File: config.mk
export PLATFORM = asap7
export DESIGN_NAME = vga_timing_gen_flat
export DESIGN_NICKNAME = d
export VERILOG_FILES = /design/src/rtl/vga_timing_gen_if.sv /design/src/rtl/vga_timing_gen.sv /design/src/flat_wrapper.sv
export SDC_FILE = /design/constraint.sdc
export NUM_CORES = 1
export LEC_CHECK = 0
export ABC_CLOCK_PERIOD_IN_PS = 530
export BUFFER_PORTS_ARGS = -buffer_cell BUFx2_ASAP7_75t_R
export CORE_MARGIN = 3
export CORE_UTILIZATION = 59
export CORNER = TC
export CTS_BUF_LIST = BUFx8_ASAP7_75t_R
export CTS_CLUSTER_DIAMETER = 10
export DETAILED_ROUTE_END_ITERATION = 8
export PLACE_DENSITY = 0.89
export SETUP_SLACK_MARGIN = 2.0
export SYNTH_ARGS = -nofsm -noshare
export SYNTH_HDL_FRONTEND = slang
export SYNTH_SLANG_ARGS = --single-unit
File: constraint.sdc
# times in ps, capacitances in fF
create_clock -name clk -period 530 [get_ports clk]
set_input_delay 26.5 -clock clk [delete_from_list [all_inputs] [get_ports clk]]
set_output_delay 26.5 -clock clk [all_outputs]
set_load 10 [all_outputs]
File: src/rtl/vga_timing_gen_if.sv
// ---------------------------------------------------------------------------
// vga_timing_gen_if
//   Signal bundle between the scan/timing generator, the frame compositor and
//   the panel pins.
//
//   master : the timing generator (drives coordinates and panel signals)
//   slave  : the compositor / panel side (drives pixel_in and test_mode)
//
//   test_mode   : selects internal colour bars (only honoured when the DUT is
//                 built with VGA_TIMING_TEST_PATTERN_EN)
//   pixel_in    : RGB from the compositor, {R[23:16],G[15:8],B[7:0]}
//   vga_h/vga_v : raw scan counters presented to the compositor
//   hsync/vsync : panel sync outputs
//   de          : panel data enable
//   rgb_out     : panel pixel, zero whenever de is low
//   frame_start : one-clock pulse aligned with output pixel (0,0)
// ---------------------------------------------------------------------------
interface vga_timing_gen_if;
    logic        test_mode;
    logic [23:0] pixel_in;
    logic [10:0] vga_h;
    logic [10:0] vga_v;
    logic        hsync;
    logic        vsync;
    logic        de;
    logic [23:0] rgb_out;
    logic        frame_start;

    modport master (
        input  test_mode, pixel_in,
        output vga_h, vga_v, hsync, vsync, de, rgb_out, frame_start
    );

    modport slave (
        output test_mode, pixel_in,
        input  vga_h, vga_v, hsync, vsync, de, rgb_out, frame_start
    );
endinterface

File: src/rtl/vga_timing_gen.sv
// ---------------------------------------------------------------------------
// vga_timing_gen
//   Scan/timing source for the 800x480 video path. Free-running h/v counters
//   are presented to the frame compositor on vga_h/vga_v; the compositor's
//   pixel comes back on pixel_in PIXEL_LATENCY clocks later. The timing flags
//   are delayed to match, so every panel output at clock t describes the
//   coordinate presented at clock t-(PIXEL_LATENCY+1).
//
//   Ports:
//     clk     : pixel clock
//     reset_n : asynchronous active-low reset; release is expected to be
//               synchronous to clk (no internal synchroniser, so the first
//               clock after release presents (0,0))
//     bus     : vga_timing_gen_if.master (see interface file)
//
//   Optional build macro VGA_TIMING_TEST_PATTERN_EN: when defined, test_mode=1
//   replaces pixel_in with eight 100-pixel colour bars derived from the
//   aligned h position. When undefined, test_mode is ignored.
//
//   Constraint: H_TOTAL and V_TOTAL must not exceed 2047 (11-bit counters).
//   PIXEL_LATENCY legal range is 1..8.
// ---------------------------------------------------------------------------
module vga_timing_gen #(
    parameter int H_ACTIVE      = 800,
    parameter int H_FP          = 40,
    parameter int H_SYNC        = 48,
    parameter int H_BP          = 40,
    parameter int V_ACTIVE      = 480,
    parameter int V_FP          = 13,
    parameter int V_SYNC        = 3,
    parameter int V_BP          = 29,
    parameter bit HSYNC_POL     = 1'b0,
    parameter bit VSYNC_POL     = 1'b0,
    parameter int PIXEL_LATENCY = 2
) (
    input  logic              clk,
    input  logic              reset_n,
    vga_timing_gen_if.master  bus
);

    localparam int H_TOTAL = H_ACTIVE + H_FP + H_SYNC + H_BP;
    localparam int V_TOTAL = V_ACTIVE + V_FP + V_SYNC + V_BP;

    localparam logic [10:0] H_LAST     = 11'(H_TOTAL - 1);
    localparam logic [10:0] V_LAST     = 11'(V_TOTAL - 1);
    localparam logic [10:0] H_ACT_END  = 11'(H_ACTIVE);
    localparam logic [10:0] V_ACT_END  = 11'(V_ACTIVE);
    localparam logic [10:0] HS_START   = 11'(H_ACTIVE + H_FP);
    localparam logic [10:0] HS_END     = 11'(H_ACTIVE + H_FP + H_SYNC);
    localparam logic [10:0] VS_START   = 11'(V_ACTIVE + V_FP);
    localparam logic [10:0] VS_END     = 11'(V_ACTIVE + V_FP + V_SYNC);

    logic [10:0] h_cnt;
    logic [10:0] v_cnt;
    logic        h_wrap;
    logic        v_wrap;

    logic act_p0, hs_p0, vs_p0, fs_p0;

    logic [PIXEL_LATENCY-1:0] act_p1;
    logic [PIXEL_LATENCY-1:0] hs_p1;
    logic [PIXEL_LATENCY-1:0] vs_p1;
    logic [PIXEL_LATENCY-1:0] fs_p1;

    logic        de_p2;
    logic        hsync_p2;
    logic        vsync_p2;
    logic        fs_p2;
    logic [23:0] rgb_p2;

    logic [23:0] pix_sel;

    // ---- p0: free-running scan counters and raw timing flags --------------
    assign h_wrap = (h_cnt == H_LAST);
    assign v_wrap = (v_cnt == V_LAST);

    always_ff @(posedge clk or negedge reset_n) begin
        if (!reset_n) begin
            h_cnt <= '0;
            v_cnt <= '0;
        end else begin
            h_cnt <= h_wrap ? 11'd0 : h_cnt + 11'd1;
            if (h_wrap) begin
                v_cnt <= v_wrap ? 11'd0 : v_cnt + 11'd1;
            end
        end
    end

    always_comb begin
        act_p0 = (h_cnt < H_ACT_END) && (v_cnt < V_ACT_END);
        hs_p0  = (h_cnt >= HS_START) && (h_cnt < HS_END);
        vs_p0  = (v_cnt >= VS_START) && (v_cnt < VS_END);
        fs_p0  = (h_cnt == 11'd0) && (v_cnt == 11'd0);
    end

    // ---- p1: delay line matching the compositor latency -------------------
    always_ff @(posedge clk or negedge reset_n) begin
        if (!reset_n) begin
            act_p1 <= '0;
            hs_p1  <= '0;
            vs_p1  <= '0;
            fs_p1  <= '0;
        end else begin
            act_p1[0] <= act_p0;
            hs_p1[0]  <= hs_p0;
            vs_p1[0]  <= vs_p0;
            fs_p1[0]  <= fs_p0;
            for (int i = 1; i < PIXEL_LATENCY; i++) begin
                act_p1[i] <= act_p1[i-1];
                hs_p1[i]  <= hs_p1[i-1];
                vs_p1[i]  <= vs_p1[i-1];
                fs_p1[i]  <= fs_p1[i-1];
            end
        end
    end

`ifdef VGA_TIMING_TEST_PATTERN_EN
    // The h position and test_mode travel with the flags so a mode switch
    // lands on the output with the same latency as the coordinate it
    // was sampled with.
    logic [10:0]              hpos_p1 [PIXEL_LATENCY];
    logic [PIXEL_LATENCY-1:0] tm_p1;

    function automatic logic [23:0] bar_colour(input logic [10:0] h);
        logic [23:0] c;
        if      (h < 11'd100) c = 24'hFFFFFF;
        else if (h < 11'd200) c = 24'hFFFF00;
        else if (h < 11'd300) c = 24'h00FFFF;
        else if (h < 11'd400) c = 24'h00FF00;
        else if (h < 11'd500) c = 24'hFF00FF;
        else if (h < 11'd600) c = 24'hFF0000;
        else if (h < 11'd700) c = 24'h0000FF;
        else                  c = 24'h000000;
        return c;
    endfunction

    always_ff @(posedge clk or negedge reset_n) begin
        if (!reset_n) begin
            tm_p1 <= '0;
            for (int i = 0; i < PIXEL_LATENCY; i++) begin
                hpos_p1[i] <= '0;
            end
        end else begin
            tm_p1[0]   <= bus.test_mode;
            hpos_p1[0] <= h_cnt;
            for (int i = 1; i < PIXEL_LATENCY; i++) begin
                tm_p1[i]   <= tm_p1[i-1];
                hpos_p1[i] <= hpos_p1[i-1];
            end
        end
    end

    assign pix_sel = tm_p1[PIXEL_LATENCY-1] ? bar_colour(hpos_p1[PIXEL_LATENCY-1])
                                            : bus.pixel_in;
`else
    logic unused_test_mode;
    assign unused_test_mode = bus.test_mode;
    assign pix_sel          = bus.pixel_in;
`endif

    // ---- p2: output register, pixel gated by the aligned data enable ------
    always_ff @(posedge clk or negedge reset_n) begin
        if (!reset_n) begin
            de_p2    <= 1'b0;
            hsync_p2 <= ~HSYNC_POL;
            vsync_p2 <= ~VSYNC_POL;
            fs_p2    <= 1'b0;
            rgb_p2   <= '0;
        end else begin
            de_p2    <= act_p1[PIXEL_LATENCY-1];
            hsync_p2 <= hs_p1[PIXEL_LATENCY-1] ? HSYNC_POL : ~HSYNC_POL;
            vsync_p2 <= vs_p1[PIXEL_LATENCY-1] ? VSYNC_POL : ~VSYNC_POL;
            fs_p2    <= fs_p1[PIXEL_LATENCY-1];
            rgb_p2   <= act_p1[PIXEL_LATENCY-1] ? pix_sel : 24'h000000;
        end
    end

    assign bus.vga_h       = h_cnt;
    assign bus.vga_v       = v_cnt;
    assign bus.de          = de_p2;
    assign bus.hsync       = hsync_p2;
    assign bus.vsync       = vsync_p2;
    assign bus.frame_start = fs_p2;
    assign bus.rgb_out     = rgb_p2;

endmodule

File: src/flat_wrapper.sv
// flat-port wrapper written by rule: the top's interface ports become plain ports
module vga_timing_gen_flat 
#(
    parameter int H_ACTIVE      = 800,
    parameter int H_FP          = 40,
    parameter int H_SYNC        = 48,
    parameter int H_BP          = 40,
    parameter int V_ACTIVE      = 480,
    parameter int V_FP          = 13,
    parameter int V_SYNC        = 3,
    parameter int V_BP          = 29,
    parameter bit HSYNC_POL     = 1'b0,
    parameter bit VSYNC_POL     = 1'b0,
    parameter int PIXEL_LATENCY = 2
)
  (clk, reset_n, bus_test_mode, bus_pixel_in, bus_vga_h, bus_vga_v, bus_hsync, bus_vsync, bus_de, bus_rgb_out, bus_frame_start);
  vga_timing_gen_if bus_i ();
  input  logic clk;
  input  logic reset_n;
  input wire logic [$bits(bus_i.test_mode)-1:0] bus_test_mode;
  input wire logic [$bits(bus_i.pixel_in)-1:0] bus_pixel_in;
  output wire logic [$bits(bus_i.vga_h)-1:0] bus_vga_h;
  output wire logic [$bits(bus_i.vga_v)-1:0] bus_vga_v;
  output wire logic [$bits(bus_i.hsync)-1:0] bus_hsync;
  output wire logic [$bits(bus_i.vsync)-1:0] bus_vsync;
  output wire logic [$bits(bus_i.de)-1:0] bus_de;
  output wire logic [$bits(bus_i.rgb_out)-1:0] bus_rgb_out;
  output wire logic [$bits(bus_i.frame_start)-1:0] bus_frame_start;
  assign bus_i.test_mode = bus_test_mode;
  assign bus_i.pixel_in = bus_pixel_in;
  assign bus_vga_h = bus_i.vga_h;
  assign bus_vga_v = bus_i.vga_v;
  assign bus_hsync = bus_i.hsync;
  assign bus_vsync = bus_i.vsync;
  assign bus_de = bus_i.de;
  assign bus_rgb_out = bus_i.rgb_out;
  assign bus_frame_start = bus_i.frame_start;
  vga_timing_gen #(.H_ACTIVE(H_ACTIVE), .H_FP(H_FP), .H_SYNC(H_SYNC), .H_BP(H_BP), .V_ACTIVE(V_ACTIVE), .V_FP(V_FP), .V_SYNC(V_SYNC), .V_BP(V_BP), .HSYNC_POL(HSYNC_POL), .VSYNC_POL(VSYNC_POL), .PIXEL_LATENCY(PIXEL_LATENCY)) u_core (.clk(clk), .reset_n(reset_n), .bus(bus_i));
endmodule
---- After elaboration in Yosys (flattened, before gate mapping) ----
Index checks and enable logic that the tools add are counted.
cells by class
  order comparisons ....................... 6
  $add $sub $neg .......................... 2
  reductions and logical operators ........ 6
  equal/unequal tests ..................... 2
  multiplexer cells ....................... 5
operators with widths
  cell                                                                                   number
  24-bit two-way mux                                                                     1
  11-bit by 1-bit adder with 11-bit output, second input constant                        2
  11-bit by 10-bit equality test with 1-bit output, second input constant                2
  11-bit logical NOT                                                                     2
  11-bit by 10-bit less-than comparator with 1-bit output, second input constant         2
  11-bit by 9-bit less-than comparator with 1-bit output, second input constant          2
  11-bit two-way mux                                                                     2
  11-bit by 10-bit greater-or-equal comparator with 1-bit output, second input constant  1
  11-bit by 9-bit greater-or-equal comparator with 1-bit output, second input constant   1
  1-bit logical AND                                                                      4
  1-bit two-way mux                                                                      2
word-level totals
  word-level logic and storage cells ...... 32
  flip-flop bits (word level) ............. 58

---- Depth between registers and ports, before layout ----
Gate-level depths: netlist of run 1.
  depth in word-level cells ............... 2
  gate-level depth with buffers ........... 5
  depth with buffers taken out ............ 4

---- Least setup slack after synthesis of run 1 ----
Ideal clock, no wire load.
  path kind ............................... reg-to-reg
  start point ............................. reg u_core.h_cnt[0] (netlist: u_core.bus.vga_h[0])
  end point ............................... reg u_core.v_cnt[1] (netlist: u_core.bus.vga_v[1])
  setup time .............................. 28.3 ps
  buffers on the path ..................... 1
  data arrival time ....................... 264.2 ps
  cell stages (with the launch flop) ...... 6
  setup slack ............................. 237.5 ps
  period minus slack after synthesis ...... 292.5 ps
  path through ............................ DFFASRHQNx1 OR5x1 OR5x2 BUFx6f NOR2x1 XNOR2x1
between the ends
  word-level cells in the longest chain between the ends .. 1
ends and longest elaborated chain
  element                                           RTL line              RTL
  start: declaration                                vga_timing_gen.sv:53  logic [10:0] h_cnt;
  start signal: assignment                          vga_timing_gen.sv:82  h_cnt <= h_wrap ? 11'd0 : h_cnt + 11'd1;
  11-bit by 10-bit equality test with 1-bit output  vga_timing_gen.sv:74  assign h_wrap = (h_cnt == H_LAST);
  end signal: assignment                            vga_timing_gen.sv:84  v_cnt <= v_wrap ? 11'd0 : v_cnt + 11'd1;
  end: declaration                                  vga_timing_gen.sv:54  logic [10:0] v_cnt;
Every way passes these cells.
A chain may end at the register's enable or synchronous reset.

---- Worst setup path in the final report of run 1 ----
  start point ............................. reg u_core.h_cnt[0] (netlist: u_core.bus.vga_h[0])
  end point ............................... reg u_core.v_cnt[5] (netlist: u_core.bus.vga_v[5])
Same word-level chain as after synthesis.

==> metrics.md, run 1 <==
| Metric | Value |
|---|---|
| Critical register-to-register path startpoint | u_core.bus.vga_h[0] |
| Clock transition at path regs | 15 ps |
| Tot Pwr | 235 uW |
| NumNets Final | 411 |
| Post-synthesis xor/xnor area fraction | 0.0549 |
| Area contributors post-synth | DFFASRHQNx1, AND2x2, INVx1, XNOR2x2, OR3x1 |
| Routed Antenna Nets | 0 |
| Commonest non-fill, non-tap cell in the layout | BUFx2 |
| Clock sinks | 58 |
| Vias in the first global route | 2555 |
| Fin crit period | 325 ps |
| Boundary Pins | 77 |
| Buffers on Ports | 75 |
| CTS root buffer | BUFx8 |
| Setup violators final | 0 |
| Area grow syn2layout | 35.8% |
| Leak | 35.1 nW |
| Simple-gate area share of the yosys netlist | 0.198 |
| Status | finished, final reports clean |
| Crit path DAT | 359 ps |
| Die width | 13.8 um |
| DP Worst Slack | 208 ps |
| DIE AREA | 190 um^2 |
| Slew Viols, Final | 0 |
| Adder-Cell Fraction of Synth Area | 0 |
| CP startpoint | u_core.bus.vga_h[0] |
| Vias/cell | 5.93 |
| Final WL | 908 um |
| GR Overflow Total | 0 |
| Class of the tightest hold or removal check | in -> reg |
| Clock insertion delay at the later pin of the skew report | 52 ps |
| CTS tree | done |
| Antenna cells | 0 |
| Skew final | 2.71 ps |
| CP Data Required Time | 564 ps |
| Final Hold Slack | 10.9 ps |
| Worst slew pin tran | 264 ps |
| Rel. slew slack | 0.175 |
| Synth top area share | 0.614 |
| Mapped cell area | 35.8 um^2 |
| Period utilisation layout | 0.614 |
| Worst Setup End Kind | register |
| Gate Count Post-Synth | 222 |
| Drt first pass iters | 4 |
| Largest family of logic cells by synthesized area | simple AND/OR/NAND/NOR gates |
| CTS Buf Count | 9 |
| Via count | 2620 |
| Share of cells above drive strength 1 | 0.423 |
| PD cells | 4830 nW/um^2 |
| Initial core utilization | 0.637 |
| Compound-Gate Fraction of Synth Area | 0.0517 |
| Setup crit start kind | register |
| Most frequent cells in the layout | BUFx2, DFFASRHQNx1, TIEHIx1 |
| Sequential fraction of the synthesis area | 0.614 |
| Die H | 13.8 um |
| DRT iter0 DRCs | 83 |
| Critical path fanouts, max | 15 |
| Std cell rows | 27 |
| Area leader, netlist | DFFASRHQNx1 |
| Core Area | 56.3 um^2 |
| RSZ-0062 raised after global routing | no |
| Filler cell count | 235 |
| Hold path startpoint | bus_pixel_in[13] |
| Routability congestion estimate | 0.520 |
| Placed Instances | 403 |
| Largest net degree at the start of global routing | 59 |
| DR WL/cell | 2.05 um |
| Post-DP HPWL | 637 um |
| Peak VDD IR | 1810 uV |
| Clock buffer depth | 2 |
| Setup ws final | 205 ps |
| Setup TNS | 0 ps |
| Non-filler instance count after layout | 442 |
| Syn Area/Cell | 0.161 um^2 |
| Total GRT Usage | 0.0579 |
| Yosys warning count | 1 |
| Fin. Hold Viols | 0 |
| FF+latch count, synth | 58 |
| Max-cap violations | 0 |
| Fmax | 3.07 GHz |
| First-pass GRT wire length | 1400 um |
| DR DRC count | 0 |
| CP Class | reg -> reg |
| H-tree depth | 3 |
| Yosys cell types | 29 |
-- cell type report --
type	count	area (um^2)	share of cell area
well taps	54	1.57	0.0324
multi-input cells	102	10.9	0.224
repair buffers	99	7.22	0.148
flip-flops and latches	58	22.0	0.452
clock inverters	6	0.408	0.00839
inverters	56	2.45	0.0503
clock buffers	9	1.57	0.0324
tie cells	58	2.54	0.0521
-- flip-flops by register name (all words and copies together), names as in the netlist, 2 cells and up --
register	flops
u_core.fs_p1	2
u_core.bus.vga_h	11
u_core.act_p1	2
u_core.hs_p1	2
u_core.bus.vga_v	11
u_core.vs_p1	2
u_core.bus.rgb_out	24
-- cells by family after synthesis --
family	after synthesis
AND/OR/NAND/NOR	74
buffers and inverters	61
flip-flops	58
AO/OA/AOI/OAI	16
XOR/XNOR	12
other	1
-- worst max-delay path, stage by stage, from the launching register on --
cell and delay (ps):
DFFASRHQNx1 79, OR5x1 64, OR5x2 89, OR3x1 42
XNOR2x2 29
-- synthesized netlist by cell type --
library cell	n
DFFASRHQNx1	58
INVx1	56
AND2x2	29
OR3x1	9
XNOR2x2	8
NOR2x1	6
OR4x1	6
AND4x1	4
AND5x1	4
AO21x1	4
AND3x1	3
BUFx2	3
NAND2x1	3
OA211x2	3
OA21x2	3
OAI21x1	3
OR2x2	3
XNOR2x1	3
AOI211x1	2
NOR3x1	2
OR5x1	2
BUFx3	1
BUFx6f	1
NAND3x1	1
OA33x2	1
OR4x2	1
OR5x2	1
TIEHIx1	1
XOR2x2	1
-- power by group --
group	leakage [nW]	switching (mW)	total, mW	internal, mW
Combinational	22.9	0.0204	0.0303	0.00990
Clock	2.56	0.0510	0.112	0.0612
Sequential	9.65	0.000886	0.0927	0.0918
Total	35.1	0.0722	0.235	0.163
-- path summary, 6_finish.rpt --
kind                       cells after the start  slack (ps)                     end
max reg2reg                                    4         205     u_core.bus.vga_v[5]
max in group asynchronous                      1         395        u_core.bus.vsync
max                                            4         205     u_core.bus.vga_v[5]
min in group asynchronous                      1          16  u_core.bus.rgb_out[15]
min                                            3          11  u_core.bus.rgb_out[13]
min reg2reg                                    0          40        u_core.bus.hsync
-- per-stage QoR --
step                utilization  instance area [um^2]
floorplan                     -                  38.3
global placement          0.798                  44.9
detailed placement        0.798                  44.9
CTS                       0.864                  48.7
global route              0.864                  48.7
finish                    0.864                  48.7
-- layer usage --
metal | vias to the layer above | part of all wire | GRT usage | routed length [um]
M1 | 948 | - | - | -
M6 | 0 | 0 | 0 | 0
M4 | 39 | 0.14 | 0.0359 | 126
M7 | - | 0 | 0 | 0
M2 | 1414 | 0.32 | 0.111 | 292
M5 | 0 | 0.055 | 0.0200 | 50
M3 | 219 | 0.48 | 0.116 | 439
-- what timing repair did --
action | CTS | global route
hold buffers | 24 | 0
setup buffers | 0 | 0
hold endpoints to repair | 24 | 0
resized for setup | 0 | 0
No activity file was read; power rests on OpenSTA's default activity.
==> run 2, diff against run 1 <==
--- a/config.mk
+++ b/config.mk
@@ -5,15 +5,16 @@
 export SDC_FILE = /design/constraint.sdc
 export NUM_CORES = 1
 export LEC_CHECK = 0
-export ABC_CLOCK_PERIOD_IN_PS = 530
+export ABC_AREA = 1
+export ABC_CLOCK_PERIOD_IN_PS = 290
 export BUFFER_PORTS_ARGS = -buffer_cell BUFx2_ASAP7_75t_R
 export CORE_MARGIN = 3
-export CORE_UTILIZATION = 59
+export CORE_UTILIZATION = 50
 export CORNER = TC
 export CTS_BUF_LIST = BUFx8_ASAP7_75t_R
 export CTS_CLUSTER_DIAMETER = 10
 export DETAILED_ROUTE_END_ITERATION = 8
-export PLACE_DENSITY = 0.89
+export PLACE_DENSITY = 0.8
 export SETUP_SLACK_MARGIN = 2.0
 export SYNTH_ARGS = -nofsm -noshare
 export SYNTH_HDL_FRONTEND = slang
==> constraint.sdc (replaced) <==
# times in ps, capacitances in fF
create_clock -name clk -period 290 [get_ports clk]
set_input_delay 14.5 -clock clk [delete_from_list [all_inputs] [get_ports clk]]
set_output_delay 14.5 -clock clk [all_outputs]
set_load 10 [all_outputs]
==> metrics.md, run 2 <==
| Metric | Value |
|---|---|
| Async S/R FF share, synth | 1.00 |
| Die H | 14.8 um |
| Routed Antenna Nets | 0 |
| Period utilisation layout | 0.942 |
| Max-cap violations | 0 |
| Fin crit period | 273 ps |
| Worst Setup End Kind | register |
| Area contributors post-synth | DFFASRHQNx1, AND2x2, INVx1, XOR2x2, NOR2x1 |
| Yosys warning count | 1 |
| Clock transition at path regs | 14 ps |
| Clock insertion delay at the later pin of the skew report | 52 ps |
| Area grow syn2layout | 40.7% |
| Setup violators final | 0 |
| Gate Count Post-Synth | 247 |
| Top FF cell, synth | DFFASRHQNx1 |
| Skew final | 2.52 ps |
| Largest net degree at the start of global routing | 33 |
| DRT iter0 DRCs | 72 |
| Routability congestion estimate | 0.521 |
| Slew Viols, Final | 0 |
| Commonest cells in the netlist | DFFASRHQNx1, INVx1, AND2x2, NOR2x1, NAND2x1 |
| CTS Buf Count | 9 |
| Buffers on Ports | 75 |
| Post_cts resized | 0 |
| Fmax | 3.66 GHz |
| Setup TNS | 0 ps |
| CTS root buffer | BUFx8 |
| Commonest non-fill, non-tap cell in the layout | BUFx2 |
| Status | finished, final reports clean |
| Initial core utilization | 0.529 |
| Yosys cell types | 28 |
| Worst R2R End | u_core.bus.vga_v[9] |
| Share of cells above drive strength 1 | 0.456 |
| WL M3 | 441 um |
| GR Overflow Total | 0 |
| Std cell rows | 31 |
| Crit path DAT | 307 ps |
| R2r worst-path depth | 8 |
| Critical register-to-register path startpoint | u_core.bus.vga_h[6] |
| PD cells | 8660 nW/um^2 |
| Total GRT Usage | 0.0510 |
| Leak | 40.2 nW |
| Synth top area share | 0.572 |
| Setup crit start kind | register |
| Worst slew pin tran | 155 ps |
| Class of the tightest hold or removal check | in -> async |
| Post-DP HPWL | 673 um |
| Clock buffer depth | 2 |
| WL M2 | 326 um |
| Most frequent cells in the layout | BUFx2, DFFASRHQNx1, TIEHIx1 |
| Max FFs per register | 24 |
| DIE AREA | 218 um^2 |
| M4 WL | 142 um |
| CP Class | reg -> reg |
| Filler cell count | 324 |
| Fin. Hold Viols | 0 |
| Vias in the first global route | 2611 |
| DR WL/cell | 1.87 um |
| Final Hold Slack | 1.48 ps |
| Setup ws final | 16.9 ps |
| Rel. slew slack | 0.516 |
| R2R Setup Slk | 17 ps |
| DP Worst Slack | 20.8 ps |
| Area leader, netlist | DFFASRHQNx1 |
| First-pass GRT wire length | 1390 um |
| Drt first pass iters | 4 |
| Die width | 14.8 um |
| CTS tree | done |
| H-tree depth | 3 |
| Final WL | 943 um |
| FF+latch count, synth | 58 |
| Syn Area/Cell | 0.156 um^2 |
| Antenna cells | 0 |
| Mapped cell area | 38.5 um^2 |
| Sequential fraction of the synthesis area | 0.572 |
| Clock sinks | 58 |
| Critical path fanouts, max | 9 |
| DR DRC count | 0 |
| RSZ-0062 raised after global routing | no |
| CP Data Required Time | 324 ps |
| Boundary Pins | 77 |
| Peak VDD IR | 3160 uV |
| NumNets Final | 465 |
| Vias/cell | 5.49 |
| Most frequent cell after synthesis | DFFASRHQNx1 |
| Max layer used | M5 |
| Via count | 2774 |
| Core Area | 72.8 um^2 |
| Post-CTS setup buffers | 0 |
[run 2: changes by cell type after synthesis, moves of 4 or more]
cell | before | now
INVx2 | 0 | 5
NAND2x1 | 3 | 12
XNOR2x2 | 8 | 0
OR3x1 | 9 | 1
OR4x1 | 6 | 2
NOR2x2 | 0 | 5
XOR2x2 | 1 | 10
AO21x1 | 4 | 8
NOR2x1 | 6 | 18
NAND2x2 | 0 | 4
[run 2: layer usage]
metal  up-vias  GRT usage
M2        1515      0.107
M4          34     0.0316
M5           0     0.0171
M3         175     0.0951
M6           0          0
M7           -          0
M1        1050          -
[run 2: worst max-delay path, cell delays in order, from the launching register on]
cell	delay, ps
DFFASRHQNx1	79
NAND2x2	27
NOR2x1	19
NAND2x2	24
NOR2x2	22
BUFx3	37
NAND2x2	16
OAI21x1	18
NOR2x2	11
[run 2: kinds of logic (layout without fill, tap and decap cells)]
logic type,count (synthesis),in the layout,synth area share
AO/OA/AOI/OAI,17,17,0.0447
XOR/XNOR,11,11,0.0462
buffers and inverters,67,206,0.0842
flip-flops,58,58,0.572
other,1,58,0.00114
AND/OR/NAND/NOR,93,93,0.252
[run 2: area by class of cell]
type | count | area [um^2] | area share
Sequential cell | 58 | 22.0 | 0.406
Multi-Input combinational cell | 121 | 13.2 | 0.244
Timing Repair Buffer | 127 | 9.33 | 0.172
Inverter | 63 | 2.86 | 0.0528
Tie cell | 58 | 2.54 | 0.0469
Clock buffer | 12 | 2.10 | 0.0388
Tap cell | 62 | 1.81 | 0.0334
Clock inverter | 4 | 0.292 | 0.00539
[run 2: how the worst max path moves through the flow]
stage,slack [ps],cells after the start,to,startpoint
detailed placement,21,8,u_core.bus.vga_v[9],u_core.bus.vga_h[6]
global route,7,8,u_core.bus.vga_v[9],u_core.bus.vga_h[6]
floorplan,27,5,u_core.bus.vga_h[9],u_core.bus.vga_h[7]
finish,17,8,u_core.bus.vga_v[9],u_core.bus.vga_h[6]
global placement,26,7,u_core.bus.vga_v[4],u_core.bus.vga_h[6]
CTS,17,8,u_core.bus.vga_v[9],u_core.bus.vga_h[6]
[run 2: report_power, final]
part	switching, mW	internal (mW)
registers	0.00167	0.168
logic	0.0389	0.0225
clock network	0.0933	0.144
[run 2: repair_timing]
item                       CTS  global route
hold endpoints to repair    52             5
setup endpoints to repair    0             0
hold buffers                42             5
[run 2: per-stage QoR]
step / cell area (um^2) / instances / utilization / total power, mW
after floorplan: 41.0 / 304 / - / 0.204
after detailed placement: 48.3 / 442 / 0.664 / 0.222
after global placement: 48.3 / 442 / 0.664 / 0.222
after CTS: 53.7 / 500 / 0.739 / 0.466
final: 54.1 / 505 / 0.744 / 0.468
after global routing: 54.1 / 505 / 0.744 / 0.482
